===== config.mk =====
export PLATFORM = ihp-sg13g2
export DESIGN_NAME = ground_pad_bank_seq
export DESIGN_NICKNAME = d
export VERILOG_FILES = /design/src/rtl/ground_pad_bank_pkg.sv /design/src/rtl/ground_pad_fault_sync.sv /design/src/rtl/ground_pad_bank_seq.sv
export SDC_FILE = /design/constraint.sdc
export NUM_CORES = 1
export LEC_CHECK = 0
export BUFFER_PORTS_ARGS = -buffer_cell sg13g2_buf_4
export CAP_MARGIN = 10
export CORE_MARGIN = 24
export CORE_UTILIZATION = 34
export DETAILED_ROUTE_END_ITERATION = 10
export PLACE_DENSITY_LB_ADDON = 0.08
export SYNTH_ARGS = -nofsm -noshare
export SYNTH_HDL_FRONTEND = slang
export SYNTH_SLANG_ARGS = --single-unit
export TNS_END_PERCENT = 50

===== constraint.sdc =====
create_clock -name CLK -period 1.45 [get_ports CLK]
set_input_delay 0.0725 -clock CLK [delete_from_list [all_inputs] [get_ports CLK]]
set_output_delay 0.0725 -clock CLK [all_outputs]
set_load 0.02 [all_outputs]

===== src/rtl/ground_pad_bank_pkg.sv =====
// Shared types and helpers for the ground-pad bank sequencer.
// Holds the sequencer state encoding and a highest-set-bit search.
package ground_pad_bank_pkg;

  localparam int unsigned MAX_CH = 32;

  typedef enum logic [2:0] {
    ST_IDLE      = 3'd0,
    ST_RAMP_UP   = 3'd1,
    ST_ON        = 3'd2,
    ST_RAMP_DOWN = 3'd3,
    ST_FAULT     = 3'd4
  } state_e;

  // Index of the highest set bit; 0 when the vector is empty.
  function automatic int unsigned highest_set(input logic [MAX_CH-1:0] v);
    highest_set = 0;
    for (int i = 0; i < MAX_CH; i++) begin
      if (v[i]) highest_set = i;
    end
  endfunction

endpackage


===== src/rtl/ground_pad_fault_sync.sv =====
// Multi-stage synchroniser bringing the asynchronous per-channel fault
// indications into the sequencer clock domain.
module ground_pad_fault_sync #(
  parameter int unsigned NCH         = 4,
  parameter int unsigned SYNC_STAGES = 2
) (
  input  logic           clk,
  input  logic           rst_n,
  input  logic [NCH-1:0] fault_async,
  output logic [NCH-1:0] fault_sync
);

  logic [SYNC_STAGES-1:0][NCH-1:0] stage;

  // NOTE: sequential state uses non-blocking assignments so every stage
  // samples the pre-edge value of its predecessor.
  always_ff @(posedge clk or negedge rst_n) begin
    if (!rst_n) begin
      stage <= '0;
    end else begin
      stage <= {stage[SYNC_STAGES-2:0], fault_async};
    end
  end

  assign fault_sync = stage[SYNC_STAGES-1];

endmodule


===== src/rtl/ground_pad_bank_seq.sv =====
// Staggered sequencer for a bank of ground-pad core switches: closes them
// one by one, opens them in reverse, and trips all of them on any fault.
module ground_pad_bank_seq
  import ground_pad_bank_pkg::*;
#(
  parameter int unsigned NCH         = 4,
  parameter int unsigned STAGGER     = 8,
  parameter int unsigned SYNC_STAGES = 2,
  localparam int unsigned IW         = (NCH > 1) ? $clog2(NCH) : 1
) (
  input  logic           CLK,
  input  logic           RESET_B,
  input  logic           EN,
  input  logic [NCH-1:0] CH_MASK,
  input  logic [NCH-1:0] FAULT,
  input  logic           FAULT_CLR,
  output logic [NCH-1:0] SW_EN,
  output logic           READY,
  output logic           BUSY,
  output logic [NCH-1:0] FAULT_STS,
  output logic [IW-1:0]  CUR_CH
);

  localparam int unsigned CW = $clog2(STAGGER + 1);
  localparam logic [CW-1:0] CNT_LOAD = CW'(STAGGER - 1);
  localparam logic [IW-1:0] LAST_CH  = IW'(NCH - 1);

  state_e         state_q, state_d;
  logic [NCH-1:0] sw_en_q, sw_en_d;
  logic [NCH-1:0] sts_q, sts_d;
  logic [NCH-1:0] mask_q, mask_d;
  logic [IW-1:0]  idx_q, idx_d;
  logic [CW-1:0]  cnt_q, cnt_d;
  logic           last_q, last_d;
  logic           ready_q, busy_q;

  logic [NCH-1:0] fault_s;
  logic [NCH-1:0] hit;
  logic [IW-1:0]  top_idx;
  logic [NCH-1:0] down_sw_en;
  logic [IW-1:0]  down_idx;
  logic [CW-1:0]  down_cnt;

  ground_pad_fault_sync #(
    .NCH        (NCH),
    .SYNC_STAGES(SYNC_STAGES)
  ) u_fault_sync (
    .clk        (CLK),
    .rst_n      (RESET_B),
    .fault_async(FAULT),
    .fault_sync (fault_s)
  );

  // Only a fault on a closed switch matters; open channels are ignored.
  assign hit     = fault_s & sw_en_q;
  assign top_idx = IW'(highest_set(MAX_CH'(sw_en_q)));

  // Entry into ramp-down opens the highest closed switch on the same edge.
  always_comb begin
    down_sw_en = sw_en_q;
    down_idx   = top_idx;
    down_cnt   = '0;
    if (sw_en_q != '0) begin
      down_sw_en[top_idx] = 1'b0;
      down_cnt            = CNT_LOAD;
      down_idx            = (top_idx != '0) ? top_idx - IW'(1) : '0;
    end
  end

  // NOTE: every output of this block gets a default first, so no path
  // through the case leaves a variable unassigned and no latch is inferred.
  always_comb begin
    state_d = state_q;
    sw_en_d = sw_en_q;
    sts_d   = sts_q;
    mask_d  = mask_q;
    idx_d   = idx_q;
    cnt_d   = cnt_q;
    last_d  = last_q;

    if (hit != '0) begin
      state_d = ST_FAULT;
      sw_en_d = '0;
      sts_d   = sts_q | hit;
      cnt_d   = '0;
    end else begin
      unique case (state_q)
        ST_IDLE: begin
          sw_en_d = '0;
          if (EN) begin
            state_d = ST_RAMP_UP;
            mask_d  = CH_MASK;
            idx_d   = '0;
            cnt_d   = '0;
            last_d  = 1'b0;
          end
        end

        ST_RAMP_UP: begin
          if (!EN) begin
            state_d = ST_RAMP_DOWN;
            sw_en_d = down_sw_en;
            idx_d   = down_idx;
            cnt_d   = down_cnt;
          end else if (cnt_q != '0) begin
            cnt_d = cnt_q - CW'(1);
          end else if (last_q) begin
            state_d = ST_ON;
          end else if (mask_q[idx_q]) begin
            sw_en_d[idx_q] = 1'b1;
            cnt_d          = CNT_LOAD;
            if (idx_q == LAST_CH) last_d = 1'b1;
            else                  idx_d  = idx_q + IW'(1);
          end else if (idx_q == LAST_CH) begin
            state_d = ST_ON;
          end else begin
            idx_d = idx_q + IW'(1);
          end
        end

        ST_ON: begin
          if (!EN) begin
            state_d = ST_RAMP_DOWN;
            sw_en_d = down_sw_en;
            idx_d   = down_idx;
            cnt_d   = down_cnt;
          end
        end

        ST_RAMP_DOWN: begin
          // EN is deliberately ignored here; the bank always finishes opening.
          if (sw_en_q == '0) begin
            state_d = ST_IDLE;
            cnt_d   = '0;
          end else if (cnt_q != '0) begin
            cnt_d = cnt_q - CW'(1);
          end else if (sw_en_q[idx_q]) begin
            sw_en_d[idx_q] = 1'b0;
            cnt_d          = CNT_LOAD;
            if (idx_q != '0) idx_d = idx_q - IW'(1);
          end else begin
            idx_d = idx_q - IW'(1);
          end
        end

        ST_FAULT: begin
          sw_en_d = '0;
          if (FAULT_CLR && !EN) begin
            state_d = ST_IDLE;
            sts_d   = '0;
          end
        end

        default: begin
          state_d = ST_IDLE;
          sw_en_d = '0;
        end
      endcase
    end
  end

  always_ff @(posedge CLK or negedge RESET_B) begin
    if (!RESET_B) begin
      state_q <= ST_IDLE;
      sw_en_q <= '0;
      sts_q   <= '0;
      mask_q  <= '0;
      idx_q   <= '0;
      cnt_q   <= '0;
      last_q  <= 1'b0;
      ready_q <= 1'b0;
      busy_q  <= 1'b0;
    end else begin
      state_q <= state_d;
      sw_en_q <= sw_en_d;
      sts_q   <= sts_d;
      mask_q  <= mask_d;
      idx_q   <= idx_d;
      cnt_q   <= cnt_d;
      last_q  <= last_d;
      ready_q <= (state_d == ST_ON);
      busy_q  <= (state_d == ST_RAMP_UP) || (state_d == ST_RAMP_DOWN);
    end
  end

  assign SW_EN     = sw_en_q;
  assign READY     = ready_q;
  assign BUSY      = busy_q;
  assign FAULT_STS = sts_q;
  assign CUR_CH    = idx_q;

endmodule

==> reports/results.ini, run 1 <==
[detailed_routing]
routed-wl-metal3_um=2910
metal2Wirelength_um=3360
detail_route.wl_per_cell_um=26.3
drc=0
drt-initial-drc-count=113
vias=1530
postRouteAntennaNets=0
dr_wl_metal4_um=213
routed_via_density=6.22
finalWirelength_um=6480
firstDrtPassIters=4

[worst_setup_path]
crit_arrival_ns=1.42
crit_start=SW_EN[0]
path_max_fanout=8
crit_path_end_kind=flip-flop
r2r_cells=7
critPathLaunchType=flip-flop
r2r-start=SW_EN[0]
critical_path_class=reg -> reg
required_ns=1.55

[global_routing]
grt_pass1_wl_um=10600
grt_overflow=0
grtUsageTotal=0.0452
antenna_found_initial=0
grt_pass1_vias=1629
grt_max_degree=9

[synthesis]
synth-seq-cells=31
netlist.area_leader.share=0.469
syn_avg_cell_area_um2=16.3
syn_inst=198
synth_area_leader_cell=dfrbpq_1
ys.flop_type=dfrbpq_1
synth_cell_types=36
synth_fp_nets=210
ys_seq_area_frac=0.469
netlist_top_cells_area=dfrbpq_1, o21ai_1, nor2_1
syn_area_um2=3240
yosys_warnings=1

[clock_network]
clk_latency_ns=0.22
tritoncts=built
cts_buffers=9
cts_buffer_depth=2
cts.htree.levels=3
cts.clk_slew.worst_paths_ns=0.04
postCtsSetupRepairBufs=0
clk_root_buffer_cell=buf_4
clock_sinks=31

[hold_path]
hold_class=in -> reg
hp-start=CH_MASK[3]
holdPathStages=2

[power_and_ir_drop]
power_uw=3450
sw_frac_of_total=0.316
seqPwrFrac=0.474
max-vdd-ir-drop_mv=10.8
pwr-share-clk=0.128
p_int_uw=2360
power.switching_uw=1090
power_density_nw_per_um2=915
p_leak_uw=0.360
power_frac_comb=0.398

[run_status]
outcome=completed

[die]
tapCellCount=0
start_util=0.351
top_level_ports=24
die_area_um2=21200
rows=25
fp.dieW_um=146
die_h_um=146
coreArea_um2=9210

[timing]
rsz0062_at_grt=false
clock.fmax_ghz=0.760
min_period_ns=1.32
setup-violations-final=0
setup_slack_ns=0.134
worstMarginPinSlew_ns=0.267
hold_viol_final=0
fin_crit_sh=0.908
finClkSkew_ns=0.00634
totalNegativeSetupSlack_ns=0
drv_slew=0
relSlewSlack=0.893
worst_hold_slack_ns=0.0409
drv_fanout=0

[placement]
dpl.hpwl_um=5090
place_inst=232
port_buffers=23
dp_slack_ns=0.145
gp_congestion=0.473

[cells_and_area]
regArea_um2=1520
fill_cells=579
final_cells=246
area_growth_pct=16.5
final_nets=259
multi_input_area_um2=1490
drive_gt1_frac=0.167
diodes=0

[job]
drv_cap=0

[flip-flops by register name, summed over array words and instances (netlist names)]
name,flops
mask_q,4
SW_EN,4
cnt_q,4
FAULT_STS,4
READY,1
u_fault_sync.stage,4
CUR_CH,2
last_q,1
state_q,3
u_fault_sync.fault_sync,4
[cells by family after synthesis]
group                  after synthesis  synth area share
AND/OR/NAND/NOR                     87             0.252
AO/OA/AOI/OAI                       48             0.145
flip-flops                          31             0.469
buffers and inverters               23            0.0707
multiplexers                         8            0.0578
XOR/XNOR                             1           0.00449
[power groups by stage]
stage / sequential [uW] / clock [uW] / combinational (uW)
global placement: 1650 / 0 / 1370
finish: 1640 / 441 / 1370
CTS: 1640 / 457 / 1380
floorplan: 1630 / 0 / 1020
detailed placement: 1660 / 0 / 1360
global route: 1670 / 497 / 1530
[through the flow]
step / cell area [um^2] / util
6_report: 3770 / 0.409
5_1_grt: 3770 / 0.409
4_1_cts: 3770 / 0.409
3_5_place_dp: 3570 / 0.387
3_3_place_gp: 3570 / 0.387
2_1_floorplan: 3240 / -
[final timing paths]
path / to / slack (ns)
max: cnt_q[0] / 0.13
min in group asynchronous: u_fault_sync.fault_sync[2] / 0.06
max in group asynchronous: u_fault_sync.fault_sync[1] / 1.09
min: mask_q[3] / 0.04
min reg2reg: u_fault_sync.fault_sync[2] / 0.19
max reg2reg: cnt_q[0] / 0.13
[critical path, cell delays in order (launching register included)]
cell      delay (ns)
dfrbpq_1        0.23
nand2_1         0.09
and4_1          0.19
buf_1           0.18
o21ai_1         0.19
nor2_1          0.12
or2_1           0.10
mux2_1          0.09
[cell usage after synthesis (all sizes together), types with 3 or more instances]
library cell	n
a21o	4
a21oi	15
and2	3
buf	12
dfrbpq	31
inv	11
mux2	6
nand2	14
nand2b	8
nand3	6
nor2	23
nor2b	5
nor3	8
nor4	6
o21ai	26
or2	3
[metal layers]
layer | track usage | part of all wire | vias to the layer above
Metal5 | 0 | 0 | -
Metal4 | 0.00150 | 0.033 | 0
Metal3 | 0.0746 | 0.45 | 33
Metal2 | 0.108 | 0.52 | 681
Metal1 | - | - | 816
[final cells by class]
| class | count | share of cell area |
|---|---|---|
| Sequential cell | 31 | 0.403 |
| Inverter | 11 | 0.0159 |
| Clock buffer | 9 | 0.0347 |
| Multi-Input combinational cell | 144 | 0.395 |
| Clock inverter | 1 | 0.00144 |
| Timing Repair Buffer | 50 | 0.150 |
[layout by cell type, fill, tap and decap left out, types with 2 or more instances in the layout]
cell type	count
a21o_1	4
a21oi_2	2
buf_1	23
o21ai_1	26
or2_1	2
dfrbpq_1	31
nor4_2	2
nand3_1	6
and2_1	3
mux2_1	5
buf_4	32
nand2_1	13
nand3b_1	2
nand2b_1	7
nor3_1	7
mux4_1	2
inv_1	12
or4_1	2
nand4_1	2
and4_1	2
dlygate4sd3_1	4
nor2_1	23
a22oi_1	2
a21oi_1	13
nor4_1	4
or3_1	2
nor2b_1	5
[what timing repair did]
action / in CTS / in global routing
resized for setup: 0 / 0
hold endpoints to repair: 4 / 0
hold buffers: 4 / 0
setup endpoints to repair: 0 / 0
No activity file was read; power rests on OpenSTA's default activity.
==> run 2, diff against run 1 <==
Settings changed: CORE_UTILIZATION 34 to 45.
==> run 2 against run 1 <==
Effect of this change: count of clock-buffer cells in the layout stayed put; largest power group unchanged; highest routed layer is now Metal5; final area fell by 0.53%; hold slack gained 0.00095 ns; critical endpoint is now cnt_q[1]; critical path depth unchanged.
==> reports/results.ini, run 2 (synthesis gave the netlist of run 1 again) <==
[run_status]
outcome=completed

[timing]
finClkSkew_ns=0.00885
totalNegativeSetupSlack_ns=0
clock.fmax_ghz=0.771
fin_crit_sh=0.895
drv_fanout=0
min_period_ns=1.30
rsz0062_at_grt=false
hold_viol_final=0
drv_slew=0
setup-violations-final=0
worstMarginPinSlew_ns=0.235
relSlewSlack=0.906

[cells_and_area]
area_growth_pct=15.9
fill_cells=377
diodes=0
final_nets=256
final_cells=243
layout_common_cells=buf_4, dfrbpq_1, o21ai_1
final_common_cell=buf_4
fin_area_um2=3750
drive_gt1_frac=0.173

[clock_network]
cts_buffers=9
postCtsSetupRepairBufs=0
ctsResizeCount=0
clock_sinks=31
clk_latency_ns=0.23
cts.htree.levels=3
tritoncts=built
cts.clk_slew.worst_paths_ns=0.04
cts_buffer_depth=2
clk_root_buffer_cell=buf_4
hold_buffers=4

[detailed_routing]
firstDrtPassIters=4
detail_route.wl_per_cell_um=26.0
drc=0
routed_via_density=6.46
finalWirelength_um=6320
postRouteAntennaNets=0
drt-initial-drc-count=99
vias=1570

[worst_setup_path]
required_ns=1.54
worst-path-buf-inv=1
critical_path_class=reg -> reg
critPathLaunchType=flip-flop
path_max_fanout=8
crit_path_top_delay_cell=dfrbpq_1
cpMostUsedCell=o21ai_1
crit_arrival_ns=1.38
r2r-start=state_q[1]
crit_family=simple AND/OR/NAND/NOR gates
crit_path_end_kind=flip-flop
crit_chain=nand2b_2 > nor2_1 > o21ai_1 > buf_1 > o21ai_1 > nand2_1 > o21ai_1
max_stage_delay_ns=0.26
crit_start=state_q[1]

[die]
coreArea_um2=6710
tapCellCount=0
fp.dieW_um=133
start_util=0.482
die_area_um2=17600
rows=21
die_h_um=133
top_level_ports=24

[global_routing]
grt_pass1_wl_um=10200
grt_overflow=0
antenna_found_initial=0
grtUsageTotal=0.0520
grt_max_degree=9
grt_pass1_vias=1637

[power_and_ir_drop]
max-vdd-ir-drop_mv=8.33
p_leak_uw=0.205
power_density_nw_per_um2=920

[placement]
gp_congestion=0.521
port_buffers=23
place_inst=229
post_dp_cell_area_um2=3550
dpl.hpwl_um=4920

[job]
drv_cap=0

[hold_path]
hold_class=in -> reg
hp-start=CH_MASK[0]

[run 2: cell count changes in the layout (fill, tap and decap cells not counted), sizes merged]
cell  delta
buf      -3
[run 2: path summary, 6_finish.rpt]
check                                             endpoint  slack [ns]  depth (start not counted)
worst max-delay path                              cnt_q[1]        0.15                          7
worst min-delay path                             mask_q[0]        0.04                          2
worst max register to register                    cnt_q[1]        0.15                          7
worst min register to register  u_fault_sync.fault_sync[3]        0.20                          0
max in group asynchronous                        mask_q[3]        1.10                          2
min in group asynchronous                       state_q[2]        0.05                          1
[run 2: worst reg2reg max path, stage delays in order, from the launching register on]
cell      delay, ns
dfrbpq_1       0.26
nand2b_2       0.19
nor2_1         0.18
o21ai_1        0.14
buf_1          0.13
o21ai_1        0.13
nand2_1        0.08
o21ai_1        0.05
[run 2: routing by layer]
metal | GRT usage | vias up | wire [um]
Metal2 | 0.126 | 702 | 3140
Metal3 | 0.0850 | 59 | 2870
Metal4 | 0.00157 | 4 | 298
Metal5 | 0 | - | 24
Metal1 | - | 805 | -
[run 2: per-stage QoR]
stage / total power (uW) / utilization / worst slack (ns) / hold WS [ns]
detailed placement: 3000 / 0.529 / 0.160 / 0.165
global placement: 2980 / 0.529 / 0.211 / 0.164
finish: 3450 / 0.559 / 0.152 / 0.0418
global route: 3660 / 0.559 / 0.0553 / 0.0138
floorplan: 2650 / - / 0.323 / 0.105
CTS: 3450 / 0.559 / 0.152 / 0.0326
[run 2: area by class of cell]
type                            count  area [um^2]  area share
Clock inverter                      1         5.44     0.00145
Clock buffer                        9          131      0.0349
Sequential cell                    31         1520       0.405
Inverter                           11         59.9      0.0160
Multi-Input combinational cell    144         1490       0.397
Timing Repair Buffer               47          546       0.146
[run 2: power breakdown]
part / internal (uW) / total, uW / switching (uW)
Combinational: 651 / 1380 / 726
Clock: 229 / 437 / 208
Sequential: 1470 / 1630 / 163
Total: 2350 / 3450 / 1100
==> run 3, diff against run 2 <==
Settings changed: HOLD_SLACK_MARGIN from default to 0.08.
Clock period 1.45 ns to 1.6 ns, I/O delays scaled along.
==> run 3 against run 2 <==
Effect of this change: flip-flop and latch count did not move; hold slack improved by 0.097 ns; critical endpoint is now cnt_q[0]; die area did not move; critical path type unchanged; count of clock-buffer cells in the layout did not move.
==> reports/results.ini, run 3 (synthesis gave the netlist of run 1 again) <==
[detailed_routing]
dr_wl_metal4_um=130
finalWirelength_um=6260
metal2Wirelength_um=3280
drt-initial-drc-count=118
detail_route.wl_per_cell_um=25.6
postRouteAntennaNets=0
routed-wl-metal3_um=2840
drc=0
routed_via_density=6.43
vias=1569
firstDrtPassIters=4

[placement]
port_buffers=23
place_inst=225
post_dp_cell_area_um2=3520
dpl.hpwl_um=4770
gp_congestion=0.484

[cells_and_area]
diodes=0
fill_cells=374
final_nets=257
final_cells=244
drive_gt1_frac=0.172
multi_input_area_um2=1490
regArea_um2=1520
fin_area_um2=3800
layout_common_cells=buf_4, dfrbpq_1, o21ai_1
final_common_cell=buf_4
area_growth_pct=17.5

[die]
die_area_um2=17600
fp.dieW_um=133
tapCellCount=0
coreArea_um2=6710
top_level_ports=24
start_util=0.482
die_h_um=133
rows=21

[power_and_ir_drop]
power_density_nw_per_um2=818
max-vdd-ir-drop_mv=11.7
p_leak_uw=0.204
power_uw=3110

[timing]
fin_crit_sh=0.880
relSlewSlack=0.872
worstMarginPinSlew_ns=0.320
clock.fmax_ghz=0.710
totalNegativeSetupSlack_ns=0
finClkSkew_ns=0.00835
drv_fanout=0
min_period_ns=1.41
hold_viol_final=0
setup-violations-final=0
drv_slew=0
rsz0062_at_grt=false

[worst_setup_path]
required_ns=1.70
path_max_fanout=8
crit_path_end_kind=flip-flop
critical_path_class=reg -> reg
critPathLaunchType=flip-flop
crit_arrival_ns=1.51

[clock_network]
cts_buffers=9
clk_latency_ns=0.22
clock_sinks=31
clk_root_buffer_cell=buf_4
cts.htree.levels=3
cts.clk_slew.worst_paths_ns=0.04
postCtsSetupRepairBufs=0
cts_buffer_depth=2
tritoncts=built

[global_routing]
grt_pass1_wl_um=10200
grt_overflow=0
grtUsageTotal=0.0516
antenna_found_initial=0
grt_max_degree=9
grt_pass1_vias=1663

[hold_path]
hold_class=in -> reg

[run_status]
outcome=completed

[job]
drv_cap=0

run 3: cell types whose count changed in the layout (fill, tap and decap cells not counted):
cell / change
dlygate4sd3_1: +5
buf_1: -4
run 3: path summary, 6_finish.rpt:
check	slack, ns	startpoint	depth (start not counted)	end
min reg2reg	0.19	u_fault_sync.stage[1]	0	u_fault_sync.fault_sync[1]
max	0.19	SW_EN[2]	7	cnt_q[0]
min	0.14	EN	3	state_q[2]
max reg2reg	0.19	SW_EN[2]	7	cnt_q[0]
min in group asynchronous	0.46	RESET_B	2	SW_EN[3]
max in group asynchronous	0.84	RESET_B	3	cnt_q[3]
run 3: layout make-up:
| cell class | count | share of cell area |
|---|---|---|
| Timing Repair Buffer | 48 | 0.158 |
| Sequential cell | 31 | 0.400 |
| Inverter | 11 | 0.0158 |
| Clock buffer | 9 | 0.0344 |
| Multi-Input combinational cell | 144 | 0.391 |
| Clock inverter | 1 | 0.00143 |
run 3: timing repair:
| action | in CTS | in global routing |
|---|---|---|
| resized for setup | 0 | 0 |
| hold endpoints to repair | 12 | 0 |
| hold buffers | 9 | 0 |
run 3: worst max-delay path: stages (launching register included):
cell and delay (ns):
dfrbpq_1 0.26, nand2_1 0.09, and4_1 0.26, buf_1 0.17
o21ai_1 0.16, nor2_1 0.14, or2_1 0.11, mux2_1 0.09
run 3: power by group:
part	switching, uW	total, uW	internal [uW]
Clock	176	383	207
Combinational	658	1250	592
Sequential	142	1480	1330
run 3: per-stage QoR:
| stage | hold WS (ns) | util | setup WS (ns) |
|---|---|---|---|
| after global placement | 0.172 | 0.525 | 0.324 |
| after floorplan | 0.112 | - | 0.473 |
| after global routing | 0.124 | 0.567 | 0.0784 |
| after detailed placement | 0.173 | 0.525 | 0.225 |
| after CTS | 0.128 | 0.567 | 0.213 |
| final | 0.138 | 0.567 | 0.192 |
run 3: metal layers:
metal / track usage / vias up / share of wire
Metal3: 0.0852 / 30 / 0.45
Metal5: 0 / - / 0.0013
Metal4: 0 / 2 / 0.021
Metal2: 0.126 / 725 / 0.52
Metal1: - / 812 / -
